==> src/rtl/lfo_pkg.sv <==
// Shared constants, types and the quadrant-folding helper for the tremolo LFO.
// The cordic only covers 0..90 degrees, so the full-cycle phase is folded here.
package lfo_pkg;

    localparam int unsigned PHASE_W_DEF = 24;
    localparam int unsigned ANGLE_W     = 9;
    localparam int unsigned FRAC_W      = 10;
    localparam int unsigned PROD_W      = FRAC_W + ANGLE_W;

    localparam logic [ANGLE_W-1:0] ANGLE_90 = 9'd402;

    typedef logic [1:0] quad_t;

    // Odd quadrants run the fraction backwards so the first-quadrant sine
    // rises and falls symmetrically across each half cycle.
    function automatic logic [ANGLE_W-1:0] fold_angle(input quad_t q,
                                                      input logic [FRAC_W-1:0] f);
        logic [FRAC_W-1:0] fm;
        logic [PROD_W-1:0] prod;
        fm   = q[0] ? ~f : f;
        prod = PROD_W'(fm) * PROD_W'(ANGLE_90);
        return prod[PROD_W-1:FRAC_W];
    endfunction

endpackage

==> src/rtl/lfo_phase_acc.sv <==
// Stage 0 of the LFO pipeline: phase accumulator with sync-over-tick priority.
// Only the quadrant and fraction bits are exported; the low bits just carry precision.
module lfo_phase_acc
    import lfo_pkg::*;
#(
    parameter int unsigned PHASE_W = PHASE_W_DEF,
    parameter int unsigned TOP_W   = 2 + FRAC_W
) (
    input  logic               clk_i,
    input  logic               rst_n_i,
    input  logic               tick_i,
    input  logic               sync_i,
    input  logic [PHASE_W-1:0] rate_i,
    output logic [TOP_W-1:0]   phase_top_o,
    output logic               valid_o
);

    logic [PHASE_W-1:0] phase_q;
    logic [PHASE_W-1:0] phase_d;
    logic               v0_q;
    logic               v0_d;

    always_comb begin
        phase_d = phase_q;
        v0_d    = tick_i | sync_i;
        if (sync_i) begin
            phase_d = '0;
        end else if (tick_i) begin
            phase_d = phase_q + rate_i;
        end
    end

    always_ff @(posedge clk_i or negedge rst_n_i) begin
        if (!rst_n_i) begin
            phase_q <= '0;
            v0_q    <= 1'b0;
        end else begin
            phase_q <= phase_d;
            v0_q    <= v0_d;
        end
    end

    assign phase_top_o = phase_q[PHASE_W-1 -: TOP_W];
    assign valid_o     = v0_q;

endmodule

==> src/rtl/lfo_phase_gen.sv <==
// Tremolo LFO front/back end: phase accumulation, quadrant fold to the cordic,
// and sign restoration of the returned first-quadrant sine.
module lfo_phase_gen
    import lfo_pkg::*;
#(
    parameter int unsigned PHASE_W = PHASE_W_DEF
) (
    input  logic               clk_i,
    input  logic               rst_n_i,
    input  logic               tick_i,
    input  logic               sync_i,
    input  logic [PHASE_W-1:0] rate_i,
    output logic [ANGLE_W-1:0] angle_o,
    input  logic [7:0]         sin_i,
    output logic [8:0]         lfo_o,
    output logic               valid_o
);

    localparam int unsigned TOP_W = 2 + FRAC_W;

    logic [TOP_W-1:0]   phase_top;
    logic               v0;
    quad_t              quad;
    logic [FRAC_W-1:0]  frac;

    logic [ANGLE_W-1:0] angle_q;
    logic [ANGLE_W-1:0] angle_d;
    logic               q1_q;
    logic               q1_d;
    logic               v1_q;
    logic               v1_d;

    logic [8:0]         lfo_mag;
    logic [8:0]         lfo_q;
    logic [8:0]         lfo_d;
    logic               valid_q;
    logic               valid_d;

    lfo_phase_acc #(
        .PHASE_W (PHASE_W),
        .TOP_W   (TOP_W)
    ) u_acc (
        .clk_i       (clk_i),
        .rst_n_i     (rst_n_i),
        .tick_i      (tick_i),
        .sync_i      (sync_i),
        .rate_i      (rate_i),
        .phase_top_o (phase_top),
        .valid_o     (v0)
    );

    assign quad = phase_top[TOP_W-1 -: 2];
    assign frac = phase_top[FRAC_W-1:0];

    always_comb begin
        angle_d = angle_q;
        q1_d    = q1_q;
        v1_d    = v0;
        if (v0) begin
            angle_d = fold_angle(quad, frac);
            q1_d    = quad[1];
        end
    end

    // sin_i is the combinational cordic response to angle_q, so it is valid here.
    always_comb begin
        lfo_mag = {1'b0, sin_i};
        lfo_d   = lfo_q;
        valid_d = v1_q;
        if (v1_q) begin
            lfo_d = q1_q ? (~lfo_mag + 9'd1) : lfo_mag;
        end
    end

    always_ff @(posedge clk_i or negedge rst_n_i) begin
        if (!rst_n_i) begin
            angle_q <= '0;
            q1_q    <= 1'b0;
            v1_q    <= 1'b0;
            lfo_q   <= '0;
            valid_q <= 1'b0;
        end else begin
            angle_q <= angle_d;
            q1_q    <= q1_d;
            v1_q    <= v1_d;
            lfo_q   <= lfo_d;
            valid_q <= valid_d;
        end
    end

    assign angle_o = angle_q;
    assign lfo_o   = lfo_q;
    assign valid_o = valid_q;

endmodule
==> config.mk <==
export PLATFORM = asap7
export DESIGN_NAME = lfo_phase_gen
export DESIGN_NICKNAME = d
export VERILOG_FILES = /design/src/rtl/lfo_pkg.sv /design/src/rtl/lfo_phase_acc.sv /design/src/rtl/lfo_phase_gen.sv
export SDC_FILE = /design/constraint.sdc
export NUM_CORES = 1
export LEC_CHECK = 0
export BUFFER_PORTS_ARGS = -buffer_cell BUFx2_ASAP7_75t_R
export CAP_MARGIN = 20
export CORE_UTILIZATION = 40
export CORNER = TC
export CTS_BUF_LIST = BUFx8_ASAP7_75t_R BUFx16f_ASAP7_75t_R
export DETAILED_ROUTE_END_ITERATION = 8
export GPL_TIMING_DRIVEN = 0
export SLEW_MARGIN = 20
export SYNTH_ARGS = -nofsm -noshare
export SYNTH_HDL_FRONTEND = slang
export SYNTH_HIERARCHICAL = 1
export SYNTH_MINIMUM_KEEP_SIZE = 0
export SYNTH_SLANG_ARGS = --single-unit
==> constraint.sdc <==
# times in ps, capacitances in fF
create_clock -name clk_i -period 1400 [get_ports clk_i]
set_clock_uncertainty 15 [all_clocks]
set_input_delay 0 -clock clk_i [delete_from_list [all_inputs] [get_ports clk_i]]
set_output_delay 0 -clock clk_i [all_outputs]
set_load 1 [all_outputs]
==> flow_metrics.py, run 1 <==
metrics = {
    "run_status": {
        "outcome": "completed",
    },
    "drt": {
        "routedWlPerCell_um": 1.876,
        "first_iter_violations": 170,
        "drtPass1Iterations": 4,
        "num_vias": 6507,
        "drt-total-wl_um": 1741,
        "vias_per_cell": 7.012,
        "drc": 0,
        "drtAntennaViolNets": 0,
    },
    "synth": {
        "ys_types": 42,
        "synthCells": 673,
        "synthTopCellsByArea": "DFFASRHQNx1 (21%), XNOR2x2 (7.2%), AND2x2 (6.7%)",
        "post_synth.cell_area_avg_um2": 0.1224,
        "synth_most_common_cell": "AND2x2",
        "yosysTopAreaCell": "DFFASRHQNx1",
        "synth.top_cell.area_share_pct": 21.18,
        "async_reset_ff_share_pct": 100.0,
        "syn-cell-area_um2": 82.35,
        "ys_warn_count": 33,
        "ys_seq_area_share_pct": 21.18,
        "synth-main-ff-cell": "DFFASRHQNx1",
        "ys_ff_latch": 46,
        "synthTopCellsByCount": "AND2x2 (63), INVx1 (62), AO21x1 (60)",
    },
    "power_and_ir_drop": {
        "p_int_uw": 131.0,
        "powerDensity_mw_per_mm2": 2341,
        "irDropWorstVdd_mv": 0.6298,
        "p_sw_uw": 92.86,
        "netSwitchingFraction_pct": 41.47,
        "p_seq_share_pct": 21.1,
        "cellLeakagePower_nw": 75.10,
        "p_clk_share_pct": 12.9,
        "pwr-share-comb_pct": 66.0,
    },
    "cells_and_area": {
        "diodes": 0,
        "nFillCells": 1102,
        "seq_area_um2": 17.44,
        "syn2layout_area_growth_pct": 16.15,
        "fin_area_um2": 95.64,
        "multi_input_area_um2": 58.13,
        "nNetsFinal": 864,
        "stdcell_count": 928,
        "drive_gt1_share_pct": 47.82,
    },
    "run": {
        "maxCapViolCount": 0,
    },
    "critical_path": {
        "cp_top_family": "buffers and inverters",
        "worst_path_max_delay_cell": "FAx1",
        "cp-start-kind": "flop",
        "cpPeakStageDelay_ps": 77,
        "crit_fanout": 10,
        "crit_arrival_ps": 730,
        "worstSetupPathType": "flop to flop",
        "path_common_cell": "BUFx2",
        "crit_chain": "INVx1 -> BUFx2 -> BUFx3 -> BUFx2 -> BUFx2 -> OR3x1 -> AND2x2 -> XNOR2x2 -> FAx1 -> XNOR2x2 -> NOR2x1 -> OA21x2 -> AOI21x1 -> MAJx2 -> OR3x1 -> OA33x2 -> OA211x2 -> OA211x2 -> AOI221x1",
        "path_buf_inv": 5,
        "cp_data_required_time_ps": 1416,
        "cp-end-kind": "flop",
    },
    "clock_tree": {
        "cts_tree": "done",
        "root_buffer": "BUFx8",
        "cts.sinks": 46,
        "clkTransAtPathRegs_ps": 20,
        "cts_buffers": 5,
        "htree_levels": 2,
        "clk_latency_ps": 51,
        "cts_buffer_depth": 2,
    },
    "timing": {
        "min_period_over_period_pct": 51.00,
        "tightest_slew_ps": 215.3,
        "setup_viol": 0,
        "slew_headroom_pct": 32.70,
        "worst_slack_ps": 686.0,
        "max_freq_mhz": 1401,
        "finalHoldViolations": 0,
        "fin_crit_ps": 714.0,
        "drv_slew": 0,
        "final.setup.tns_ps": 0,
        "rsz0062_at_grt": "false",
    },
    "global_routing": {
        "grt.total_usage_pct": 7.917,
        "gr-total-overflow": 0,
        "grt_pass1_wl_um": 2803,
        "grt_pass1_vias": 5959,
        "grt_start_max_net_pins": 47,
    },
    "placed_design": {
        "placed_area_um2": 91.02,
        "gp_congestion": 0.5610,
        "place_inst": 872,
        "io_buffer_count": 51,
        "detailedPlace.worstSlack_ps": 686.2,
        "place_hpwl_um": 1344,
    },
    "floorplan": {
        "dieWidth_um": 16.35,
        "io_pins": 55,
        "coreArea_um2": 200.9,
        "std_cell_rows": 52,
        "dieArea_um2": 267.3,
        "die_y_um": 16.35,
        "initial_core_util_pct": 40.99,
    },
    "min_path": {
        "hp-class": "primary input to flop",
    },
}
-- worst reg2reg max path: cells and delay by family, from the launching register on --
family	cells	stage delay [ps]
buffers and inverters	5	175
xor gates and xnor gates	2	74
adders and majority gates	2	106
and+or+nand+nor	4	88
AOI/OAI and AO/OA	6	164
DFF	1	72
-- routing by layer --
metal | up-vias | global-route usage [%] | routed length [um]
M4 | 24 | 1.816 | 127
M1 | 2540 | - | -
M5 | 0 | 1.394 | 27
M2 | 3644 | 19.15 | 734
M7 | - | 0 | 0
M6 | 0 | 0 | 0
M3 | 299 | 16.02 | 851
-- logic make-up after synthesis --
kind of cell             Yosys count  synth area share (%)
buffers and inverters            114                 8.127
flip-flops                        46                 21.18
AND/OR/NAND/NOR                  215                 23.80
adder cells (fa/ha/maj)           16                 2.992
XOR/XNOR                          76                 14.93
other                              2                0.1062
AO/OA/AOI/OAI                    204                 28.88
-- layout make-up --
class,count,area share [%]
inverter,74,3.674
multi-input combinational,511,60.78
buffer,40,3.323
sequential,46,18.23
timing repair buffer,99,7.546
tie,46,2.104
clock inverter,3,0.2591
tap,104,3.171
clock buffer,5,0.9146
-- metrics by stage --
stage | utilization [%] | total power, mW | hold WS [ps]
floorplan | - | 0.1732 | -36.16
global placement | 45.30 | 0.1922 | 16.00
detailed placement | 45.30 | 0.1935 | 15.06
CTS | 47.61 | 0.2246 | 0.1357
global route | 47.61 | 0.2329 | 0.7144
finish | 47.61 | 0.2239 | 1.204
-- final timing paths --
| check | cells past startpoint | slack (ps) | end | start |
|---|---|---|---|---|
| max reg2reg | 19 | 686 | angle_o[6]$_DFFE_PN0P_ | u_acc/phase_q[22]$_DFFE_PN0P_ |
| max in group asynchronous | 3 | 1322 | u_acc/phase_q[18]$_DFFE_PN0P_ | rst_n_i |
| min | 5 | 1 | u_acc/phase_q[13]$_DFFE_PN0P_ | rate_i[13] |
| min in group asynchronous | 3 | 5 | valid_o$_DFF_PN0_ | rst_n_i |
| min reg2reg | 1 | 42 | lfo_o[8]$_DFFE_PN0P_ | lfo_o[8]$_DFFE_PN0P_ |
| max | 19 | 686 | angle_o[6]$_DFFE_PN0P_ | u_acc/phase_q[22]$_DFFE_PN0P_ |
-- sequential cells by signal, summed over array words and instances, names as in the netlist --
| signal | cells |
|---|---|
| angle_o | 9 |
| u_acc/phase_q | 24 |
| u_acc/valid_o | 1 |
| q1_q | 1 |
| valid_o | 1 |
| v1_q | 1 |
| lfo_o | 9 |
-- repair_timing --
item	in CTS	in global routing
setup buffers	0	0
endpoints found under the setup margin	0	0
resized for setup	0	0
hold buffers	48	0
hold endpoints to repair	79	0
-- cell usage in the layout (no fill, tap or decap), types with 6 or more instances in the layout --
cell type / instances
AND2x2: 63
AND3x1: 34
AO211x2: 6
AO21x1: 60
AO221x1: 13
AOI21x1: 25
BUFx2: 133
DFFASRHQNx1: 46
INVx1: 62
INVx2: 9
MAJx2: 11
NAND2x1: 32
NAND3x1: 6
NOR2x1: 15
OA211x2: 25
OA21x2: 31
OAI21x1: 19
OR2x2: 15
OR3x1: 34
TIEHIx1: 46
XNOR2x1: 7
XNOR2x2: 37
XOR2x2: 32
-- power by group through the flow --
stage | sequential (mW) | clock (mW) | combinational (mW)
final | 0.0472 | 0.0289 | 0.148
after global routing | 0.0477 | 0.0304 | 0.155
after CTS | 0.0473 | 0.0292 | 0.148
after detailed placement | 0.0481 | 0 | 0.145
after global placement | 0.0479 | 0 | 0.144
after floorplan | 0.0472 | 0 | 0.126
Note: power is estimated with default switching activity, not from simulation.
==> inputs of run 2 (changes only) <==
==> constraint.sdc (replaced) <==
# times in ps, capacitances in fF
create_clock -name clk_i -period 600 [get_ports clk_i]
set_clock_uncertainty 15 [all_clocks]
set_input_delay 0 -clock clk_i [delete_from_list [all_inputs] [get_ports clk_i]]
set_output_delay 0 -clock clk_i [all_outputs]
set_load 1 [all_outputs]
==> flow_metrics.py, run 2 (synthesized netlist as in run 1, its figures left out) <==
metrics = {
    "cells_and_area": {
        "nNetsFinal": 877,
        "seq_area_um2": 17.44,
        "final_common_cell": "BUFx2",
        "largest_register_ffs": 24,
        "regMostFlops": "u_acc/phase_q",
        "syn2layout_area_growth_pct": 18.40,
        "mostFrequentLayoutCells": "BUFx2 (128), AND2x2 (63), AO21x1 (60)",
        "diodes": 0,
        "drive_gt1_share_pct": 48.98,
        "fin_util_pct": 48.53,
        "nFillCells": 1050,
        "multi_input_area_um2": 58.13,
    },
    "timing": {
        "fin_crit_ps": 593.7,
        "setup_viol": 0,
        "min_period_over_period_pct": 98.95,
        "tightest_slew_ps": 217.6,
        "finalHoldViolations": 0,
        "worst_slack_ps": 6.310,
        "slew_headroom_pct": 32.01,
        "rsz0062_at_grt": "true",
        "drv_slew": 0,
        "max_freq_mhz": 1684,
    },
    "power_and_ir_drop": {
        "totalPowerFinal_uw": 535.6,
        "irDropWorstVdd_mv": 1.550,
        "p_clk_share_pct": 12.4,
        "powerDensity_mw_per_mm2": 5493,
        "p_seq_share_pct": 20.4,
        "netSwitchingFraction_pct": 40.73,
        "p_sw_uw": 218.1,
        "cellLeakagePower_nw": 79.07,
        "p_int_uw": 317.4,
        "pwr-share-comb_pct": 67.2,
    },
    "clock_tree": {
        "cts.sinks": 46,
        "cts_tree": "done",
        "clkTransAtPathRegs_ps": 20,
        "clk_latency_ps": 51,
        "cts_buffers": 5,
        "htree_levels": 2,
        "root_buffer": "BUFx8",
        "cts_buffer_depth": 2,
    },
    "min_path": {
        "min_path_cells": 5,
        "hp-class": "primary input to flop",
    },
    "global_routing": {
        "grt_pass1_wl_um": 2818,
        "gr-total-overflow": 0,
        "grt_pass1_vias": 6143,
        "grt_start_max_net_pins": 47,
        "grt.total_usage_pct": 7.924,
    },
    "critical_path": {
        "path_buf_inv": 4,
        "path_common_cell": "BUFx12f",
        "worstSetupPathType": "flop to flop",
        "reg2reg_depth": 18,
        "crit_chain": "INVx2 -> BUFx12f -> BUFx12f -> BUFx12f -> OR3x1 -> AND2x2 -> XNOR2x2 -> FAx1 -> XNOR2x2 -> NOR2x1 -> OA21x2 -> AOI21x1 -> MAJx2 -> OR3x1 -> OA33x2 -> OA211x2 -> OA211x2 -> AOI221x1",
        "cpPeakStageDelay_ps": 65,
        "crit_fanout": 10,
        "crit_arrival_ps": 609,
        "cp_top_family": "compound AO/OA/AOI/OAI gates",
        "cp-end-kind": "flop",
        "cp-start-kind": "flop",
        "cp_data_required_time_ps": 616,
        "worst_path_max_delay_cell": "DFFASRHQNx1",
        "path_depth": 18,
    },
    "drt": {
        "wl_m4_um": 138,
        "drtAntennaViolNets": 0,
        "routedWlPerCell_um": 1.851,
        "wl_m3_um": 866,
        "drtPass1Iterations": 4,
        "first_iter_violations": 130,
        "num_vias": 6572,
        "drc": 0,
        "wl_m2_um": 708,
        "drt-total-wl_um": 1742,
        "top_layer": "M5",
        "vias_per_cell": 6.984,
    },
    "floorplan": {
        "std_cell_rows": 52,
        "io_pins": 55,
        "die_y_um": 16.35,
        "initial_core_util_pct": 40.99,
        "coreArea_um2": 200.9,
        "dieWidth_um": 16.35,
        "dieArea_um2": 267.3,
    },
    "placed_design": {
        "gp_congestion": 0.5579,
        "place_hpwl_um": 1357,
        "io_buffer_count": 51,
        "detailedPlace.worstSlack_ps": -48.64,
    },
    "run_status": {
        "outcome": "completed",
    },
    "run": {
        "maxCapViolCount": 0,
    },
}
-- run 2: cell types whose count changed in the layout (fill, tap and decap cells not counted), sizes merged --
cell	previous run	this run
BUF	144	157
-- run 2: power groups by stage --
stage          Clock (mW)  Sequential [mW]  Combinational, mW
3_3_place_gp            0            0.112              0.340
2_1_floorplan           0            0.110              0.297
5_1_grt            0.0709            0.111              0.377
3_5_place_dp            0            0.112              0.343
6_report           0.0662            0.109              0.360
4_1_cts            0.0676            0.110              0.356
-- run 2: final cells by class --
cell class | count | area share (%)
inverter | 74 | 3.664
tap | 104 | 3.111
tie | 46 | 2.064
sequential | 46 | 17.89
multi-input combinational | 511 | 59.62
clock buffer | 5 | 0.8973
timing repair buffer | 116 | 8.988
buffer | 36 | 3.514
clock inverter | 3 | 0.2542
-- run 2: path summary, 6_finish.rpt --
| check | from | endpoint | slack [ps] |
|---|---|---|---|
| max | u_acc/phase_q[22]$_DFFE_PN0P_ | angle_o[6]$_DFFE_PN0P_ | 6 |
| min | rate_i[13] | u_acc/phase_q[13]$_DFFE_PN0P_ | 2 |
| max reg2reg | u_acc/phase_q[22]$_DFFE_PN0P_ | angle_o[6]$_DFFE_PN0P_ | 6 |
| min reg2reg | lfo_o[8]$_DFFE_PN0P_ | lfo_o[8]$_DFFE_PN0P_ | 42 |
| max in group asynchronous | rst_n_i | u_acc/phase_q[12]$_DFFE_PN0P_ | 521 |
| min in group asynchronous | rst_n_i | lfo_o[7]$_DFFE_PN0P_ | 6 |
-- run 2: routing by layer --
metal  global-route usage (%)  up-vias
M7                          0        -
M6                          0        0
M5                      1.410        0
M4                      1.727       29
M3                      16.68      340
M2                      18.44     3639
M1                          -     2564
-- run 2: timing repair --
action,in CTS,in global routing
pin swaps,6,7
gates cloned,0,0
setup buffers,10,7
setup endpoints to repair,4,4
endpoints found under the hold margin,79,0
resized for setup,1,2
hold buffers,48,0
-- run 2: worst reg2reg max path: stages, from the launching register on --
cell and delay (ps):
DFFASRHQNx1 65, INVx2 22, BUFx12f 26, BUFx12f 19
BUFx12f 20, OR3x1 27, AND2x2 20, XNOR2x2 30
FAx1 54, XNOR2x2 44, NOR2x1 12, OA21x2 26
AOI21x1 10, MAJx2 27, OR3x1 32, OA33x2 42
OA211x2 35, OA211x2 33, AOI221x1 14
-- run 2: stage by stage --
step           setup TNS (ps)  hold WS (ps)  cell area (um2)  std cells
2_1_floorplan          -14.16        -36.16            84.91        717
3_3_place_gp           -56.98         16.16            91.66        872
3_5_place_dp           -71.41         16.06            91.66        872
4_1_cts                -7.991         1.107            97.16        937
5_1_grt                -9.321         2.027            97.50        941
6_report                    0         2.212            97.50        941
==> inputs of run 3 (changes only) <==
==> constraint.sdc (replaced) <==
# times in ps, capacitances in fF
create_clock -name clk_i -period 600 [get_ports clk_i]
set_clock_uncertainty 15 [all_clocks]
set_input_delay 90 -clock clk_i [delete_from_list [all_inputs] [get_ports clk_i]]
set_output_delay 90 -clock clk_i [all_outputs]
set_load 1 [all_outputs]
==> flow_metrics.py, run 3 (synthesized netlist as in run 1, its figures left out) <==
metrics = {
    "timing": {
        "drv_slew": 0,
        "worst_slack_ps": 5.648,
        "fin_crit_ps": 594.4,
        "whs_ps": 42.24,
        "max_freq_mhz": 1683,
        "tightest_slew_ps": 225.5,
        "rsz0062_at_grt": "true",
        "slew_headroom_pct": 29.54,
        "finalHoldViolations": 0,
        "min_period_over_period_pct": 99.06,
        "setup_viol": 0,
        "final.setup.tns_ps": 0,
    },
    "run_status": {
        "outcome": "completed",
    },
    "critical_path": {
        "worstSetupPathType": "flop to flop",
        "path_buf_inv": 4,
        "r2r-start": "u_acc/phase_q[22]$_DFFE_PN0P_",
        "setup.worst_path.start": "u_acc/phase_q[22]$_DFFE_PN0P_",
        "cpPeakStageDelay_ps": 65,
        "crit_chain": "INVx2 -> BUFx12f -> BUFx12f -> BUFx12f -> OR3x1 -> AND2x2 -> XNOR2x2 -> FAx1 -> XNOR2x2 -> NOR2x1 -> OA21x2 -> AOI21x1 -> MAJx2 -> OR3x1 -> OA33x2 -> OA211x2 -> OA211x2 -> AOI221x1",
        "path_common_cell": "BUFx12f",
        "cp_top_family": "compound AO/OA/AOI/OAI gates",
        "cp-end-kind": "flop",
        "cp-start-kind": "flop",
        "cp_data_required_time_ps": 616,
        "worst_path_max_delay_cell": "DFFASRHQNx1",
        "crit_fanout": 10,
        "crit_arrival_ps": 610,
    },
    "cells_and_area": {
        "nNetsFinal": 829,
        "diodes": 0,
        "seq_area_um2": 17.44,
        "nFillCells": 1042,
        "multi_input_area_um2": 58.13,
        "fin_area_um2": 94.00,
        "largest_register_ffs": 24,
        "syn2layout_area_growth_pct": 14.15,
        "mostFrequentLayoutCells": "BUFx2 (80), AND2x2 (63), AO21x1 (60)",
        "regMostFlops": "u_acc/phase_q",
        "final_common_cell": "BUFx2",
        "drive_gt1_share_pct": 45.88,
        "stdcell_count": 893,
    },
    "clock_tree": {
        "htree_levels": 2,
        "clk_latency_ps": 51,
        "root_buffer": "BUFx8",
        "cts_buffer_depth": 2,
        "cts.sinks": 46,
        "clkTransAtPathRegs_ps": 20,
        "cts_buffers": 5,
        "cts_tree": "done",
    },
    "floorplan": {
        "dieArea_um2": 267.3,
        "dieWidth_um": 16.35,
        "die_y_um": 16.35,
        "coreArea_um2": 200.9,
        "initial_core_util_pct": 40.99,
        "io_pins": 55,
        "std_cell_rows": 52,
    },
    "global_routing": {
        "gr-total-overflow": 0,
        "grt_pass1_vias": 5885,
        "grt.total_usage_pct": 7.788,
        "grt_pass1_wl_um": 2754,
        "grt_start_max_net_pins": 47,
    },
    "drt": {
        "drc": 0,
        "drtAntennaViolNets": 0,
        "first_iter_violations": 129,
        "drtPass1Iterations": 4,
        "vias_per_cell": 7.102,
        "drt-total-wl_um": 1716,
        "num_vias": 6342,
        "routedWlPerCell_um": 1.922,
    },
    "run": {
        "maxCapViolCount": 0,
    },
    "power_and_ir_drop": {
        "powerDensity_mw_per_mm2": 5635,
        "irDropWorstVdd_mv": 1.549,
        "cellLeakagePower_nw": 75.71,
    },
    "placed_design": {
        "detailedPlace.worstSlack_ps": -48.64,
        "io_buffer_count": 51,
        "place_hpwl_um": 1357,
        "placed_area_um2": 91.66,
        "gp_congestion": 0.5579,
        "place_inst": 872,
    },
    "min_path": {
        "hp-class": "flop to flop",
        "hold_start": "lfo_o[8]$_DFFE_PN0P_",
    },
}
[run 3: where the power goes]
| part | total, mW | internal (mW) | switching, mW |
|---|---|---|---|
| clock network | 0.0661 | 0.0308 | 0.0352 |
| logic | 0.354 | 0.187 | 0.167 |
| registers | 0.109 | 0.0955 | 0.0139 |
| total | 0.530 | 0.313 | 0.217 |
[run 3: metrics by stage]
stage,util (%),total power [mW]
after floorplan,-,0.4077
after global placement,45.62,0.4517
after detailed placement,45.62,0.4551
after CTS,46.62,0.5282
after global routing,46.79,0.5527
final,46.79,0.5297
[run 3: area by class of cell]
| type | instances | share of cell area (%) |
|---|---|---|
| plain buffers | 36 | 3.645 |
| clock buffers | 5 | 0.9307 |
| clock inverters | 3 | 0.2637 |
| inverters | 74 | 3.800 |
| multi-input cells | 511 | 61.84 |
| flip-flops and latches | 46 | 18.55 |
| well taps | 104 | 3.226 |
| tie cells | 46 | 2.141 |
| repair buffers | 68 | 5.600 |
[run 3: path summary, 6_finish.rpt]
check,end,slack [ps],cells after the start
setup reg to reg,angle_o[6]$_DFFE_PN0P_,6,18
hold / removal,lfo_o[8]$_DFFE_PN0P_,42,1
min in group asynchronous,lfo_o[7]$_DFFE_PN0P_,60,1
hold reg to reg,lfo_o[8]$_DFFE_PN0P_,42,1
setup / recovery,angle_o[6]$_DFFE_PN0P_,6,18
max in group asynchronous,u_acc/phase_q[18]$_DFFE_PN0P_,462,1
[run 3: layer usage]
| layer | GRT usage [%] | routed length, um | vias to the layer above |
|---|---|---|---|
| M7 | 0 | 0 | - |
| M6 | 0 | 0 | 0 |
| M5 | 1.455 | 32 | 0 |
| M4 | 1.801 | 143 | 26 |
| M3 | 16.11 | 847 | 324 |
| M2 | 18.30 | 692 | 3524 |
| M1 | - | - | 2468 |
[run 3: timing repair]
item                       4_1_cts  5_1_grt
hold endpoints to repair         0        0
resized for setup                1        2
hold buffers                     0        0
pin swaps                        6        7
setup endpoints to repair        4        4
setup buffers                   10        7
[run 3: worst reg2reg max path, delay by kind of cell (launching register included)]
family,cells,stage delay [ps]
compound gates,6,160
simple gates,4,92
buf+inv,4,88
fa+ha+maj,2,81
xor+xnor,2,74
flops,1,65
